File: src/rtl/stage_mem_pkg.sv
// Shared pipeline definitions: ALU opcodes plus the MEM-stage state encoding
// and the word-alignment mask used to reject misaligned data accesses.
package stage_mem_pkg;

  typedef enum logic [3:0] {
    ALU_ADD = 4'd0,
    ALU_SUB = 4'd1,
    ALU_AND = 4'd2,
    ALU_OR  = 4'd3,
    ALU_XOR = 4'd4,
    ALU_SLT = 4'd5,
    ALU_SLL = 4'd6,
    ALU_SRL = 4'd7
  } alu_op_e;

  typedef enum logic {
    ST_IDLE   = 1'b0,
    ST_ACCESS = 1'b1
  } mem_state_e;

  localparam logic [31:0] ALIGN_MASK = 32'h0000_0003;
  localparam int          WAIT_W     = 8;

endpackage

File: src/rtl/stage_mem.sv
// MEM pipeline stage: passes ALU results through in one cycle, or runs one
// word access against data memory with a bounded wait before handing to WB.
module stage_mem
  import stage_mem_pkg::*;
#(
  parameter int TIMEOUT = 255
) (
  input  logic        clk,
  input  logic        rst_n,
  input  logic        in_valid,
  input  logic [31:0] in_inst,
  input  logic [31:0] in_newpc,
  input  logic [31:0] in_aluout,
  input  logic [31:0] in_regb,
  input  logic        in_cond,
  input  logic        cs_memread,
  input  logic        cs_memwrite,
  input  logic        cs_branch,
  output logic        stall,
  output logic        mem_req,
  output logic        mem_we,
  output logic [31:0] mem_addr,
  output logic [31:0] mem_wdata,
  input  logic [31:0] mem_rdata,
  input  logic        mem_ack,
  output logic        out_valid,
  output logic [31:0] out_inst,
  output logic [31:0] out_aluout,
  output logic [31:0] out_lmd,
  output logic        br_taken,
  output logic [31:0] br_target,
  output logic        mem_err
);

  localparam logic [WAIT_W-1:0] WAIT_LIMIT = WAIT_W'(TIMEOUT);

  mem_state_e        state_q, state_d;
  logic [WAIT_W-1:0] wait_q, wait_d;
  logic [31:0]       inst_q, addr_q, wdata_q;
  logic              we_q, br_q;

  logic mem_op, misaligned;
  logic pass_thru, reject, start, done_ok, done_to;

  // The PC+4 value is not needed past EX in this stage.
  logic unused_newpc;
  assign unused_newpc = ^in_newpc;

  assign mem_op     = cs_memread | cs_memwrite;
  assign misaligned = |(in_aluout & ALIGN_MASK);

  assign stall     = (state_q == ST_ACCESS);
  assign mem_req   = stall;
  assign mem_we    = stall & we_q;
  assign mem_addr  = stall ? addr_q  : 32'd0;
  assign mem_wdata = stall ? wdata_q : 32'd0;

  always_ff @(posedge clk or negedge rst_n) begin
    if (!rst_n) begin
      state_q <= ST_IDLE;
      wait_q  <= '0;
    end else begin
      state_q <= state_d;
      wait_q  <= wait_d;
    end
  end

  // Ack wins over the wait limit when both land in the same cycle.
  always_comb begin
    state_d   = state_q;
    wait_d    = wait_q;
    pass_thru = 1'b0;
    reject    = 1'b0;
    start     = 1'b0;
    done_ok   = 1'b0;
    done_to   = 1'b0;
    case (state_q)
      ST_IDLE: begin
        if (in_valid) begin
          if (!mem_op) begin
            pass_thru = 1'b1;
          end else if (misaligned) begin
            reject = 1'b1;
          end else begin
            start   = 1'b1;
            state_d = ST_ACCESS;
            wait_d  = '0;
          end
        end
      end
      ST_ACCESS: begin
        if (mem_ack) begin
          done_ok = 1'b1;
          state_d = ST_IDLE;
        end else if (wait_q + 1'b1 == WAIT_LIMIT) begin
          done_to = 1'b1;
          state_d = ST_IDLE;
        end else begin
          wait_d = wait_q + 1'b1;
        end
      end
      default: state_d = ST_IDLE;
    endcase
  end

  always_ff @(posedge clk or negedge rst_n) begin
    if (!rst_n) begin
      inst_q     <= '0;
      addr_q     <= '0;
      wdata_q    <= '0;
      we_q       <= 1'b0;
      br_q       <= 1'b0;
      out_valid  <= 1'b0;
      out_inst   <= '0;
      out_aluout <= '0;
      out_lmd    <= '0;
      br_taken   <= 1'b0;
      br_target  <= '0;
      mem_err    <= 1'b0;
    end else begin
      out_valid <= 1'b0;
      br_taken  <= 1'b0;
      mem_err   <= 1'b0;
      if (pass_thru || reject) begin
        out_valid  <= 1'b1;
        out_inst   <= in_inst;
        out_aluout <= in_aluout;
        out_lmd    <= '0;
        mem_err    <= reject;
        br_taken   <= cs_branch & in_cond;
        if (cs_branch && in_cond) br_target <= in_aluout;
      end
      if (start) begin
        inst_q  <= in_inst;
        addr_q  <= in_aluout;
        wdata_q <= in_regb;
        we_q    <= cs_memwrite;
        br_q    <= cs_branch & in_cond;
      end
      // Stores and timed-out accesses report a zero load value.
      if (done_ok || done_to) begin
        out_valid  <= 1'b1;
        out_inst   <= inst_q;
        out_aluout <= addr_q;
        out_lmd    <= (done_ok && !we_q) ? mem_rdata : 32'd0;
        mem_err    <= done_to;
        br_taken   <= br_q;
        if (br_q) br_target <= addr_q;
      end
    end
  end

endmodule

File: config.mk
export PLATFORM = ihp-sg13g2
export DESIGN_NAME = stage_mem
export DESIGN_NICKNAME = d
export VERILOG_FILES = /design/src/rtl/stage_mem_pkg.sv /design/src/rtl/stage_mem.sv
export SDC_FILE = /design/constraint.sdc
export NUM_CORES = 1
export LEC_CHECK = 0
export BUFFER_PORTS_ARGS = -buffer_cell sg13g2_buf_2
export CAP_MARGIN = 20
export CORE_MARGIN = 22
export CORE_UTILIZATION = 50
export DETAILED_ROUTE_END_ITERATION = 8
export GPL_ROUTABILITY_DRIVEN = 0
export GPL_TIMING_DRIVEN = 0
export HOLD_SLACK_MARGIN = 0.15
export PLACE_DENSITY = 0.8
export SYNTH_ARGS = -nofsm -noshare
export SYNTH_HDL_FRONTEND = slang
export SYNTH_SLANG_ARGS = --single-unit
File: constraint.sdc
create_clock -name clk -period 3.45 [get_ports clk]
set_input_delay 0.69 -clock clk [delete_from_list [all_inputs] [get_ports clk]]
set_output_delay 0.69 -clock clk [all_outputs]
set_load 0.02 [all_outputs]
Yosys cells after proc, flatten, opt, wreduce, memory -nomap -nowiden
Index checks and enable logic that the tools add are counted.

storage, ports and cells
  flip-flop bits (word level) = 238
  bits of input ports = 168
  logic and storage cells = 77
  output and inout bits = 198

cells by class
  bitwise gates (word level) = 4
  $add $sub $neg = 1
  multiplexer cells = 44
  reduce and logical (&&, ||, !) cells = 8
  eq/ne operators = 6

operators with widths
  cell                                                           count
  32-bit 2-to-1 mux                                              13
  8-bit 2-to-1 mux                                               5
  1-bit 2-to-1 mux                                               24
  8-bit one-hot mux with 2 select lines                          1
  2-bit inequality test, second input constant                   5
  8-bit by 1-bit adder with 8-bit output, second input constant  1
  8-bit equality test, second input constant                     1
  5-bit AND reduction                                            1
  1-bit AND                                                      2
  1-bit logical AND                                              2
  1-bit logical OR                                               2
  1-bit one-hot mux with 2 select lines                          1
  2-bit nonzero test                                             1
  2-bit OR reduction                                             1
  1-bit zero test                                                1
  1-bit inverter                                                 1
  1-bit OR                                                       1

Depth between registers and ports, before layout
Gate-level depths: netlist of the first run.

  depth in word-level cells = 9
  gate-level depth with buffers = 10
  depth with buffers taken out = 6

Least setup slack after synthesis of the first run
Ideal clock, no wire load.

  path kind = input to register
  start point = input cs_memread
  end point = register br_target[22]
  arrival time = 1.514 ns
  path buffers = 3
  library setup time = 0.122 ns
  required time = 3.328 ns
  stages on the path = 8
  setup slack = 1.814 ns
  cells stage by stage = or2_1 -> a21oi_2 -> buf_8 -> and3_1 -> buf_8 -> buf_8 -> mux2_1 -> mux2_1

on the way
  word-level cells in the longest chain between the ends = 8
  elaborated cells between the ends (all ways) = 11
  classes of those cells = 9 x mux; 1 x bitwise; 1 x reduce/logical

ends and longest elaborated chain
  element               RTL line          text
  from (decl)           stage_mem.sv:16   input logic cs_memread,
  1-bit OR *            stage_mem.sv:49   assign mem_op = cs_memread | cs_memwrite;
  1-bit 2-to-1 mux      stage_mem.sv:80   if (!mem_op) begin
  1-bit 2-to-1 mux      stage_mem.sv:79   if (in_valid) begin
  1-bit 2-to-1 mux      stage_mem.sv:77   case (state_q)
  1-bit logical OR *    stage_mem.sv:124  if (pass_thru || reject) begin
  32-bit 2-to-1 mux *   stage_mem.sv:124
  32-bit 2-to-1 mux     stage_mem.sv:148  if (br_q) br_target <= addr_q;
  32-bit 2-to-1 mux *   stage_mem.sv:141  if (done_ok || done_to) begin
  to (signal assigned)  stage_mem.sv:131  if (cs_branch && in_cond) br_target <= in_aluout;
  to (signal assigned)  stage_mem.sv:148
  to (decl)             stage_mem.sv:31   output logic [31:0] br_target,

Mark *: on every way between the ends. The rest lies on a longest branch, timed or not.
A chain may end at the register's enable or synchronous reset.

Final worst setup path of the first run
  start point = register state_q (netlist: mem_req)
  end point = output mem_wdata[9]

on the way
  word-level cells in the longest chain between the ends = 1

ends and longest elaborated chain
  element                 RTL line         text
  from (decl)             stage_mem.sv:37  mem_state_e state_q, state_d;
  from (signal assigned)  stage_mem.sv:63  state_q <= state_d;
  32-bit 2-to-1 mux       stage_mem.sv:56  assign mem_wdata = stall ? wdata_q : 32'd0;
  to (decl)               stage_mem.sv:23  output logic [31:0] mem_wdata,

No other way between the ends.

==> results of run 1 <==
logic make-up (layout without fill, tap and decap cells):
group	after synthesis	in the layout	synth area share (%)
mux	77	77	7.30
xor+xnor	4	4	0.303
compound gates	252	252	13.3
simple gates	266	266	11.1
flops	238	238	60.9
buf+inv	180	656	7.08
worst paths after layout:
check,from,endpoint,slack (ns),depth (start not counted)
worst max-delay path,mem_req$_DFF_PN0_,mem_wdata[9],1.01,8
worst min-delay path,out_lmd[24]$_DFFE_PN0P_,out_lmd[24]$_DFFE_PN0P_,0.30,2
worst max register to register,mem_req$_DFF_PN0_,br_target[26]$_DFF_PN0_,1.06,14
worst min register to register,out_lmd[24]$_DFFE_PN0P_,out_lmd[24]$_DFFE_PN0P_,0.30,2
max in group asynchronous,rst_n,wdata_q[22]$_DFFE_PN0P_,1.81,5
min in group asynchronous,rst_n,out_aluout[31]$_DFFE_PN0P_,0.83,2
sequential cells by signal (all words and copies together) (netlist names):
| name | count |
|---|---|
| out_valid | 1 |
| out_inst | 32 |
| addr_q | 32 |
| wdata_q | 32 |
| br_q | 1 |
| out_lmd | 32 |
| mem_err | 1 |
| we_q | 1 |
| br_taken | 1 |
| out_aluout | 32 |
| br_target | 32 |
| mem_req | 1 |
| wait_q | 8 |
| inst_q | 32 |
critical path: stages, from the launching register on:
cell      delay (ns)
dfrbpq_1        0.21
buf_4           0.12
buf_1           0.18
buf_1           0.18
buf_1           0.23
buf_1           0.15
buf_1           0.16
and2_1          0.12
buf_2           0.10
cell usage in the layout (no fill, tap or decap):
master,synthesis,layout
buf_2,26,359
dfrbpq_1,238,238
o21ai_1,171,171
nand2_1,164,164
buf_1,18,119
inv_1,114,114
mux2_1,77,77
and2_1,69,69
a21o_1,65,65
buf_16,0,32
buf_8,7,16
nor2_1,14,14
buf_4,13,13
a22oi_1,10,10
nand3_1,5,5
xor2_1,4,4
nor2b_1,3,3
inv_2,2,3
a21oi_1,3,3
and3_1,2,2
a221oi_1,2,2
or2_1,1,1
nand2b_2,1,1
a21oi_2,1,1
and4_1,1,1
and3_2,1,1
nor2b_2,1,1
nor4_1,1,1
nor3_1,1,1
nand4_1,1,1
nor2_2,1,1
routing by layer:
layer,up-vias,GRT usage (%)
Metal4,2,0.538
Metal1,4474,-
Metal2,4195,28.6
Metal5,-,0
Metal3,191,17.3
synthesized netlist by cell type, drive strengths merged, types with 5 or more instances:
library cell,n,area share (%)
a21o,65,4.3
inv,116,3.3
nand2,164,6.2
o21ai,171,8.1
a22oi,10,0.57
and2,69,3.3
nand3,5,0.24
buf,64,3.8
nor2,15,0.59
dfrbpq,238,61
mux2,77,7.3
final cells by class:
| cell class | count | area (sq um) |
|---|---|---|
| fillers | 1780 | 13100 |
| multi-input cells | 599 | 6130 |
| inverters | 116 | 635 |
| clock buffers | 41 | 1660 |
| clock inverters | 1 | 7.26 |
| plain buffers | 64 | 720 |
| repair buffers | 434 | 3750 |
| flip-flops and latches | 238 | 11700 |
metrics by stage:
| stage | instance area [sq um] | cells | TNS [ns] | utilization, % |
|---|---|---|---|---|
| final | 24600 | 1493 | 0 | 65.2 |
| after global routing | 24600 | 1493 | 0 | 65.2 |
| after CTS | 24600 | 1493 | 0 | 65.2 |
| after detailed placement | 22900 | 1451 | 0 | 60.8 |
| after global placement | 22200 | 1350 | -73.71 | 58.9 |
| after floorplan | 19100 | 1017 | 0 | - |
power by group:
part,internal (mW),switching [mW]
logic,0.547,0.691
clock network,1.54,0.817
registers,4.45,0.188
total,6.54,1.70
==> results.md, run 1 <==
- Status: finished, final reports clean
- Clock sinks: 238
- Post-CTS Setup Bufs: 0
- FMAX: 0.410 GHz
- # rows: 51
- DR WL/cell: between 30 and 40 um
- CTS tree: built
- Die Ht: 240 um
- Hold Slack: ~0.3 ns
- Chip Width: 240 um
- Vias in the first global route: 9294
- I/O Buffers: 333
- PnR worst setup slack: approximately 1.0 ns
- CP Capture Type: output pin
- Crit path DAT: approximately 1.8 ns
- FF+latch count, synth: 238
- Initial Utilization: 50.8%
- DRC viols: 0
- DR vias: 8862
- Hold crit path type: register to register
- Crit path max fanout: 8
- Num CTS Buffers: 39
- Clock Tree Buf Depth: 3
- Yosys warnings: 1
- Area Growth Syn to Fin: 28.3%
- IR drop worst, VDD: 5070 uV
- Syn Area/Cell: about 19 sq um
- Cell Area, Synth: ~19000 sq um
- Clock root buffer master: buf_8
- HPWL after DPL: 40300 um
- Tap cells: 0
- Metal4 WL: 1410 um
- Die area: 57500 sq um
- Top layer in use: Metal5
- Syn Nets: 1185
- Crit start category: register
- Clock transition at path regs: 0.02 ns
- Worst-margin pin slew: 0.296 ns
- CP required: 2.76 ns
- Share of cells above drive strength 1: between 20% and 30%
- Largest net degree at the start of global routing: 9
- Resize count post-CTS: 0
- Seq/Total Area, Yosys: about three fifths
- PwrDens: 335 nW/um^2
- GRT Overall Usage: 11.3%
- DRT iter0 DRCs: 551
- Clock Skews: approximately 0.0065 ns
- Metal2 wire length: 27100 um
- H-tree levels: 3
- Metal3 routed WL: 22000 um
- Global-route wire length before repair: between 70000 and 80000 um
- Core ar.: roughly 38000 sq um
- Worst Setup Path Type: register to output pin
- Initial antenna violation count: 0
- Worst-Skew Late Latency: 0.29 ns
- Via density: just under 6
- Cell count after synthesis: 1017
- Ys flop type: dfrbpq_1
- Max-Cap Viols: 0
- Antenna cells: 0
- Total power: 8.23 mW
- Drt pass-1 iters: 4
- # hold bufs at CTS: 0
- Hold Vio Cnt, Final: 0
- Fin crit share: 70.7%
- I/O pins: 366
- Routed Antenna Nets: 0
- Final number of setup-violating endpoints: 0
- Relative slew slack: 88.2%
- Fin nets: 1660
- Static leakage: 1010 nW
- Grt total ovfl: 0
- Synth cell types: 30
- Max-fanout violation count: 0
- Fin. max-slew vios: 0
- RSZ-0062 raised after global routing: false
- Routed wire length: 50500 um
- Final min period: approximately 2.4 ns
- Post-Place Setup Slack: 0.782 ns
Note: power is estimated with default switching activity, not from simulation.
==> inputs of run 2 (changes only) <==
- clock period: 3.45 -> 2.5 ns (I/O delays scaled with it)
==> results.md, run 2 (synthesis results as in run 1) <==
- Status: finished, final reports clean
- Sequential power share: a little under three fifths
- Crit start category: register
- Clock Skews: 0.00651 ns
- Post-CTS Setup Bufs: 0
- # hold bufs at CTS: 0
- Combinational share of power: 15.0%
- Final number of setup-violating endpoints: 0
- Drt pass-1 iters: 4
- Clock sinks: 238
- Clock transition at path regs: 0.02 ns
- Relative slew slack: 87.7%
- Most common cell after layout, fill and taps aside: buf_2
- DRT iter0 DRCs: 548
- Worst-Skew Late Latency: between 0.2 and 0.3 ns
- Largest net degree at the start of global routing: 9
- # rows: 51
- Max-Cap Viols: 0
- Hold Path End: out_lmd[24]$_DFFE_PN0P_
- Commonest cells after routing, fill and taps aside: 360 x buf_2, 238 x dfrbpq_1, 171 x o21ai_1
- Num CTS Buffers: 39
- DR vias: 8880
- Antenna cells: 0
- Fin crit share: approximately 91%
- Tap cells: 0
- FMAX: 0.441 GHz
- Core ar.: approximately 38000 sq um
- Grt total ovfl: 0
- H-tree levels: 3
- Reg2reg path depth: 14
- Vias in the first global route: 9294
- Static leakage: around 1000 nW
- Final setup TNS: 0 ns
- I/O Buffers: about 330
- CP Capture Type: register
- Worst Hold Launch: out_lmd[24]$_DFFE_PN0P_
- CTS tree: built
- GRT Overall Usage: 11.3%
- Fin. max-slew vios: 0
- Sw Share: between 20% and 30%
- Clock power frac: 28.6%
- Routed Antenna Nets: 0
- Hold crit path type: register to register
- Chip Width: roughly 240 um
- Via density: 5.95
- RSZ-0062 raised after global routing: false
- Crit path DAT: between 2 and 2.5 ns
- Routed wire length: 50500 um
- Area Growth Syn to Fin: 28.3%
- Worst Setup Path Type: register to register
- Hold Vio Cnt, Final: 0
- Int Pwr: 9.02 mW
- I/O pins: around 370
- Worst hold stages: 2
- Initial Utilization: 50.8%
- Metal4 WL: 1420 um
- CP required: 2.64 ns
- Die Ht: 240 um
- Clock root buffer master: buf_8
- DRC viols: 0
- Critical R2R Launch: mem_req$_DFF_PN0_
- Share of cells above drive strength 1: between 20% and 30%
- IR drop worst, VDD: 7000 uV
- Metal3 routed WL: 22000 um
- PwrDens: ~460 nW/um^2
- Initial antenna violation count: 0
- Global-route wire length before repair: 73500 um
- NetSw: 2.34 mW
- Worst-margin pin slew: 0.309 ns
- Cell area after layout: 24600 sq um
- Fin nets: 1660
- Max-fanout violation count: 0
- Final min period: 2.27 ns
- Crit path max fanout: 8
- Placed inst area: 22900 sq um
- Clock Tree Buf Depth: 3
- Reg2reg setup slack: 0.23 ns
- R2R Path End: br_target[26]$_DFF_PN0_
- HPWL after DPL: 40300 um
- Die area: 57500 sq um
- Metal2 wire length: 27100 um
- DR WL/cell: 33.8 um
==> run 2: cell types whose count changed in the layout (fill, tap and decap cells not counted) <==
cell   before  now
buf_2     359  360
buf_1     119  118
==> run 2: worst max path at each step <==
stage,startpoint,slack (ns),cells after the start,end
finish,mem_req$_DFF_PN0_,0.23,14,br_target[26]$_DFF_PN0_
global placement,rst_n,-1.17,1,out_lmd[3]$_DFFE_PN0P_
detailed placement,cs_memwrite,0.02,13,br_target[26]$_DFF_PN0_
global route,mem_req$_DFF_PN0_,0.07,14,br_target[26]$_DFF_PN0_
CTS,mem_req$_DFF_PN0_,0.07,14,br_target[26]$_DFF_PN0_
floorplan,cs_memread,1.05,8,br_target[22]$_DFF_PN0_
==> run 2: repair_timing <==
action                     in CTS  in global routing
gates resized for setup         0                  1
setup endpoints to repair       0                  6
hold endpoints to repair        0                  0
==> run 2: layer usage <==
metal / vias up / part of all wire (%) / GRT usage [%]
Metal1: 4472 / - / -
Metal2: 4210 / 54 / 28.6
Metal3: 196 / 44 / 17.3
Metal4: 2 / 2.8 / 0.538
Metal5: - / 0.0040 / 0
==> run 2: power by group through the flow <==
stage / logic (mW) / registers [mW] / clock network (mW)
2_1_floorplan: 0.705 / 6.60 / 0
3_3_place_gp: 1.62 / 6.45 / 0
3_5_place_dp: 1.71 / 6.43 / 0
4_1_cts: 1.72 / 6.40 / 3.26
5_1_grt: 1.85 / 6.46 / 3.39
6_report: 1.71 / 6.40 / 3.25
==> run 2: critical path, cell delays in order (launching register included) <==
cell      delay [ns]
dfrbpq_1        0.20
buf_4           0.10
buf_1           0.16
nand2b_2        0.17
a21oi_2         0.08
buf_8           0.09
buf_1           0.22
and3_1          0.20
buf_8           0.10
buf_8           0.08
buf_2           0.16
buf_8           0.12
buf_1           0.23
a22oi_1         0.13
o21ai_1         0.07
==> run 2: cell type report <==
class	instances	area, sq um
inverters	116	635
multi-input cells	599	6130
plain buffers	64	720
repair buffers	434	3760
flip-flops and latches	238	11700
clock inverters	1	7.26
fillers	1779	13100
clock buffers	41	1660
==> run 2: through the flow <==
step	utilization, %	hold slack, ns	setup slack, ns	std cells	total power, mW
floorplan	-	0.275	1.05	1017	7.31
global placement	58.9	0.286	-1.17	1350	8.07
detailed placement	60.8	0.290	0.0222	1451	8.14
CTS	65.2	0.298	0.0700	1493	11.4
global route	65.3	0.309	0.0672	1493	11.7
finish	65.3	0.296	0.235	1493	11.4
==> inputs of run 3 (changes only) <==
- PLACE_DENSITY: 0.8 -> 0.83
==> results.md, run 3 (synthesis results as in run 1) <==
- Max stage delay on crit path: 0.22 ns
- Antenna cells: 0
- Metal2 wire length: 26600 um
- Area Growth Syn to Fin: 28.4%
- Fin crit share: around nine tenths
- Worst Setup Path Type: register to output pin
- Max-Cap Viols: 0
- DRC viols: 0
- Clock root buffer master: buf_8
- Crit start category: register
- Total power: roughly 11 mW
- Final setup TNS: 0 ns
- Crit path max fanout: 8
- Reg2reg path depth: 14
- Hold Vio Cnt, Final: 0
- RSZ-0062 raised after global routing: false
- Static leakage: 1000 nW
- I/O Buffers: 333
- PwrDens: 462 nW/um^2
- Max-fanout violation count: 0
- DR WL/cell: approximately 33 um
- Fin. max-slew vios: 0
- HPWL after DPL: 40200 um
- Worst-Skew Late Latency: between 0.2 and 0.3 ns
- Crit path DAT: 1.74 ns
- Total placed cells including tap cells: 1452
- CP Capture Type: output pin
- Most common cell after layout, fill and taps aside: buf_2
- H-tree levels: 3
- Via density: 6.00
- Fin cells: around 1500
- Reg2reg setup slack: 0.27 ns
- Metal4 WL: 1750 um
- Drt pass-1 iters: 5
- Metal3 routed WL: 21600 um
- Placed inst area: 22900 sq um
- GRT Overall Usage: 11.3%
- Commonest cells after routing, fill and taps aside: 360 x buf_2, 238 x dfrbpq_1, 171 x o21ai_1
- Largest net degree at the start of global routing: 9
- Clock Tree Buf Depth: 3
- Final core occ: 65.3%
- Share of cells above drive strength 1: between 20% and 30%
- Clock Skews: just over 0.009 ns
- Routed Antenna Nets: 0
- # hold bufs at CTS: 0
- Hold crit path type: register to register
- Cells along the critical path: buf_4 -> buf_1 -> buf_1 -> buf_1 -> buf_1 -> buf_1 -> and2_1 -> buf_2
- Post-CTS Setup Bufs: 0
- Hold Slack: 0.297 ns
- Die area: 57500 sq um
- # rows: 51
- Final number of setup-violating endpoints: 0
- Grt total ovfl: 0
- DR vias: 8961
- Initial antenna violation count: 0
- Core ar.: 37700 sq um
- CP dominant cell by count: buf_1
- Final min period: 2.24 ns
- CP max-delay cell: dfrbpq_1
- Critical path origin: mem_req$_DFF_PN0_
- Post-Place Setup Slack: between 0.08 and 0.09 ns
- PnR worst setup slack: 0.259 ns
- Num CTS Buffers: 39
- I/O pins: 366
- Worst hold stages: 2
- Tap cells: 0
- FMAX: approximately 0.45 GHz
- Die Ht: about 240 um
- Status: finished, final reports clean
- R2R Path End: br_target[10]$_DFF_PN0_
- Critical Path Sink: mem_wdata[10]
- Fin nets: around 1700
- Worst-margin pin slew: roughly 0.32 ns
- Vias in the first global route: 9405
- Routed wire length: around 50000 um
- Global-route wire length before repair: 73800 um
- Clock sinks: roughly 240
- Chip Width: 240 um
- Cell area after layout: between 20000 and 25000 sq um
- DRT iter0 DRCs: 627
- CP required: 2.00 ns
- IR drop worst, VDD: between 10000 and 15000 uV
- CTS tree: built
- Clock transition at path regs: 0.03 ns
- Relative slew slack: between 80 and 90%
- Initial Utilization: 50.8%
- Critical R2R Launch: mem_req$_DFF_PN0_
-- run 3: cell types whose count changed in the layout (fill, tap and decap cells not counted), sizes merged --
cell	delta
buf	+1
-- run 3: worst min-delay path by stage --
stage	endpoint	from
4_1_cts	out_lmd[4]$_DFFE_PN0P_	out_lmd[4]$_DFFE_PN0P_
2_1_floorplan	br_q$_DFFE_PN0P_	br_q$_DFFE_PN0P_
6_report	br_target[11]$_DFF_PN0_	br_target[11]$_DFF_PN0_
5_1_grt	br_target[11]$_DFF_PN0_	br_target[11]$_DFF_PN0_
3_3_place_gp	out_lmd[4]$_DFFE_PN0P_	out_lmd[4]$_DFFE_PN0P_
3_5_place_dp	out_lmd[5]$_DFFE_PN0P_	out_lmd[5]$_DFFE_PN0P_
-- run 3: critical path, delay by kind of cell, from the launching register on --
family        cells  cell delay (ns)
simple gates      1             0.12
flops             1             0.22
buf+inv           7             1.09
-- run 3: cell type report --
| cell class | instances | area [sq um] |
|---|---|---|
| fill | 1831 | 13100 |
| inverter | 116 | 635 |
| multi-input combinational | 599 | 6130 |
| clock buffer | 41 | 1660 |
| timing repair buffer | 435 | 3760 |
| clock inverter | 1 | 7.26 |
| sequential | 238 | 11700 |
| buffer | 64 | 720 |
-- run 3: power by group --
part | internal [mW] | switching [mW]
clock network | 2.12 | 1.12
logic | 0.754 | 0.949
registers | 6.14 | 0.263
total | 9.02 | 2.33
-- run 3: layer usage --
| layer | share of wire [%] | global-route usage, % |
|---|---|---|
| Metal3 | 43 | 17.3 |
| Metal4 | 3.5 | 0.432 |
| Metal2 | 53 | 28.8 |
| Metal5 | 0.030 | 0 |
-- run 3: repair_timing --
item,4_1_cts,5_1_grt
endpoints found under the hold margin,0,0
resized for setup,0,1
setup endpoints to repair,0,5
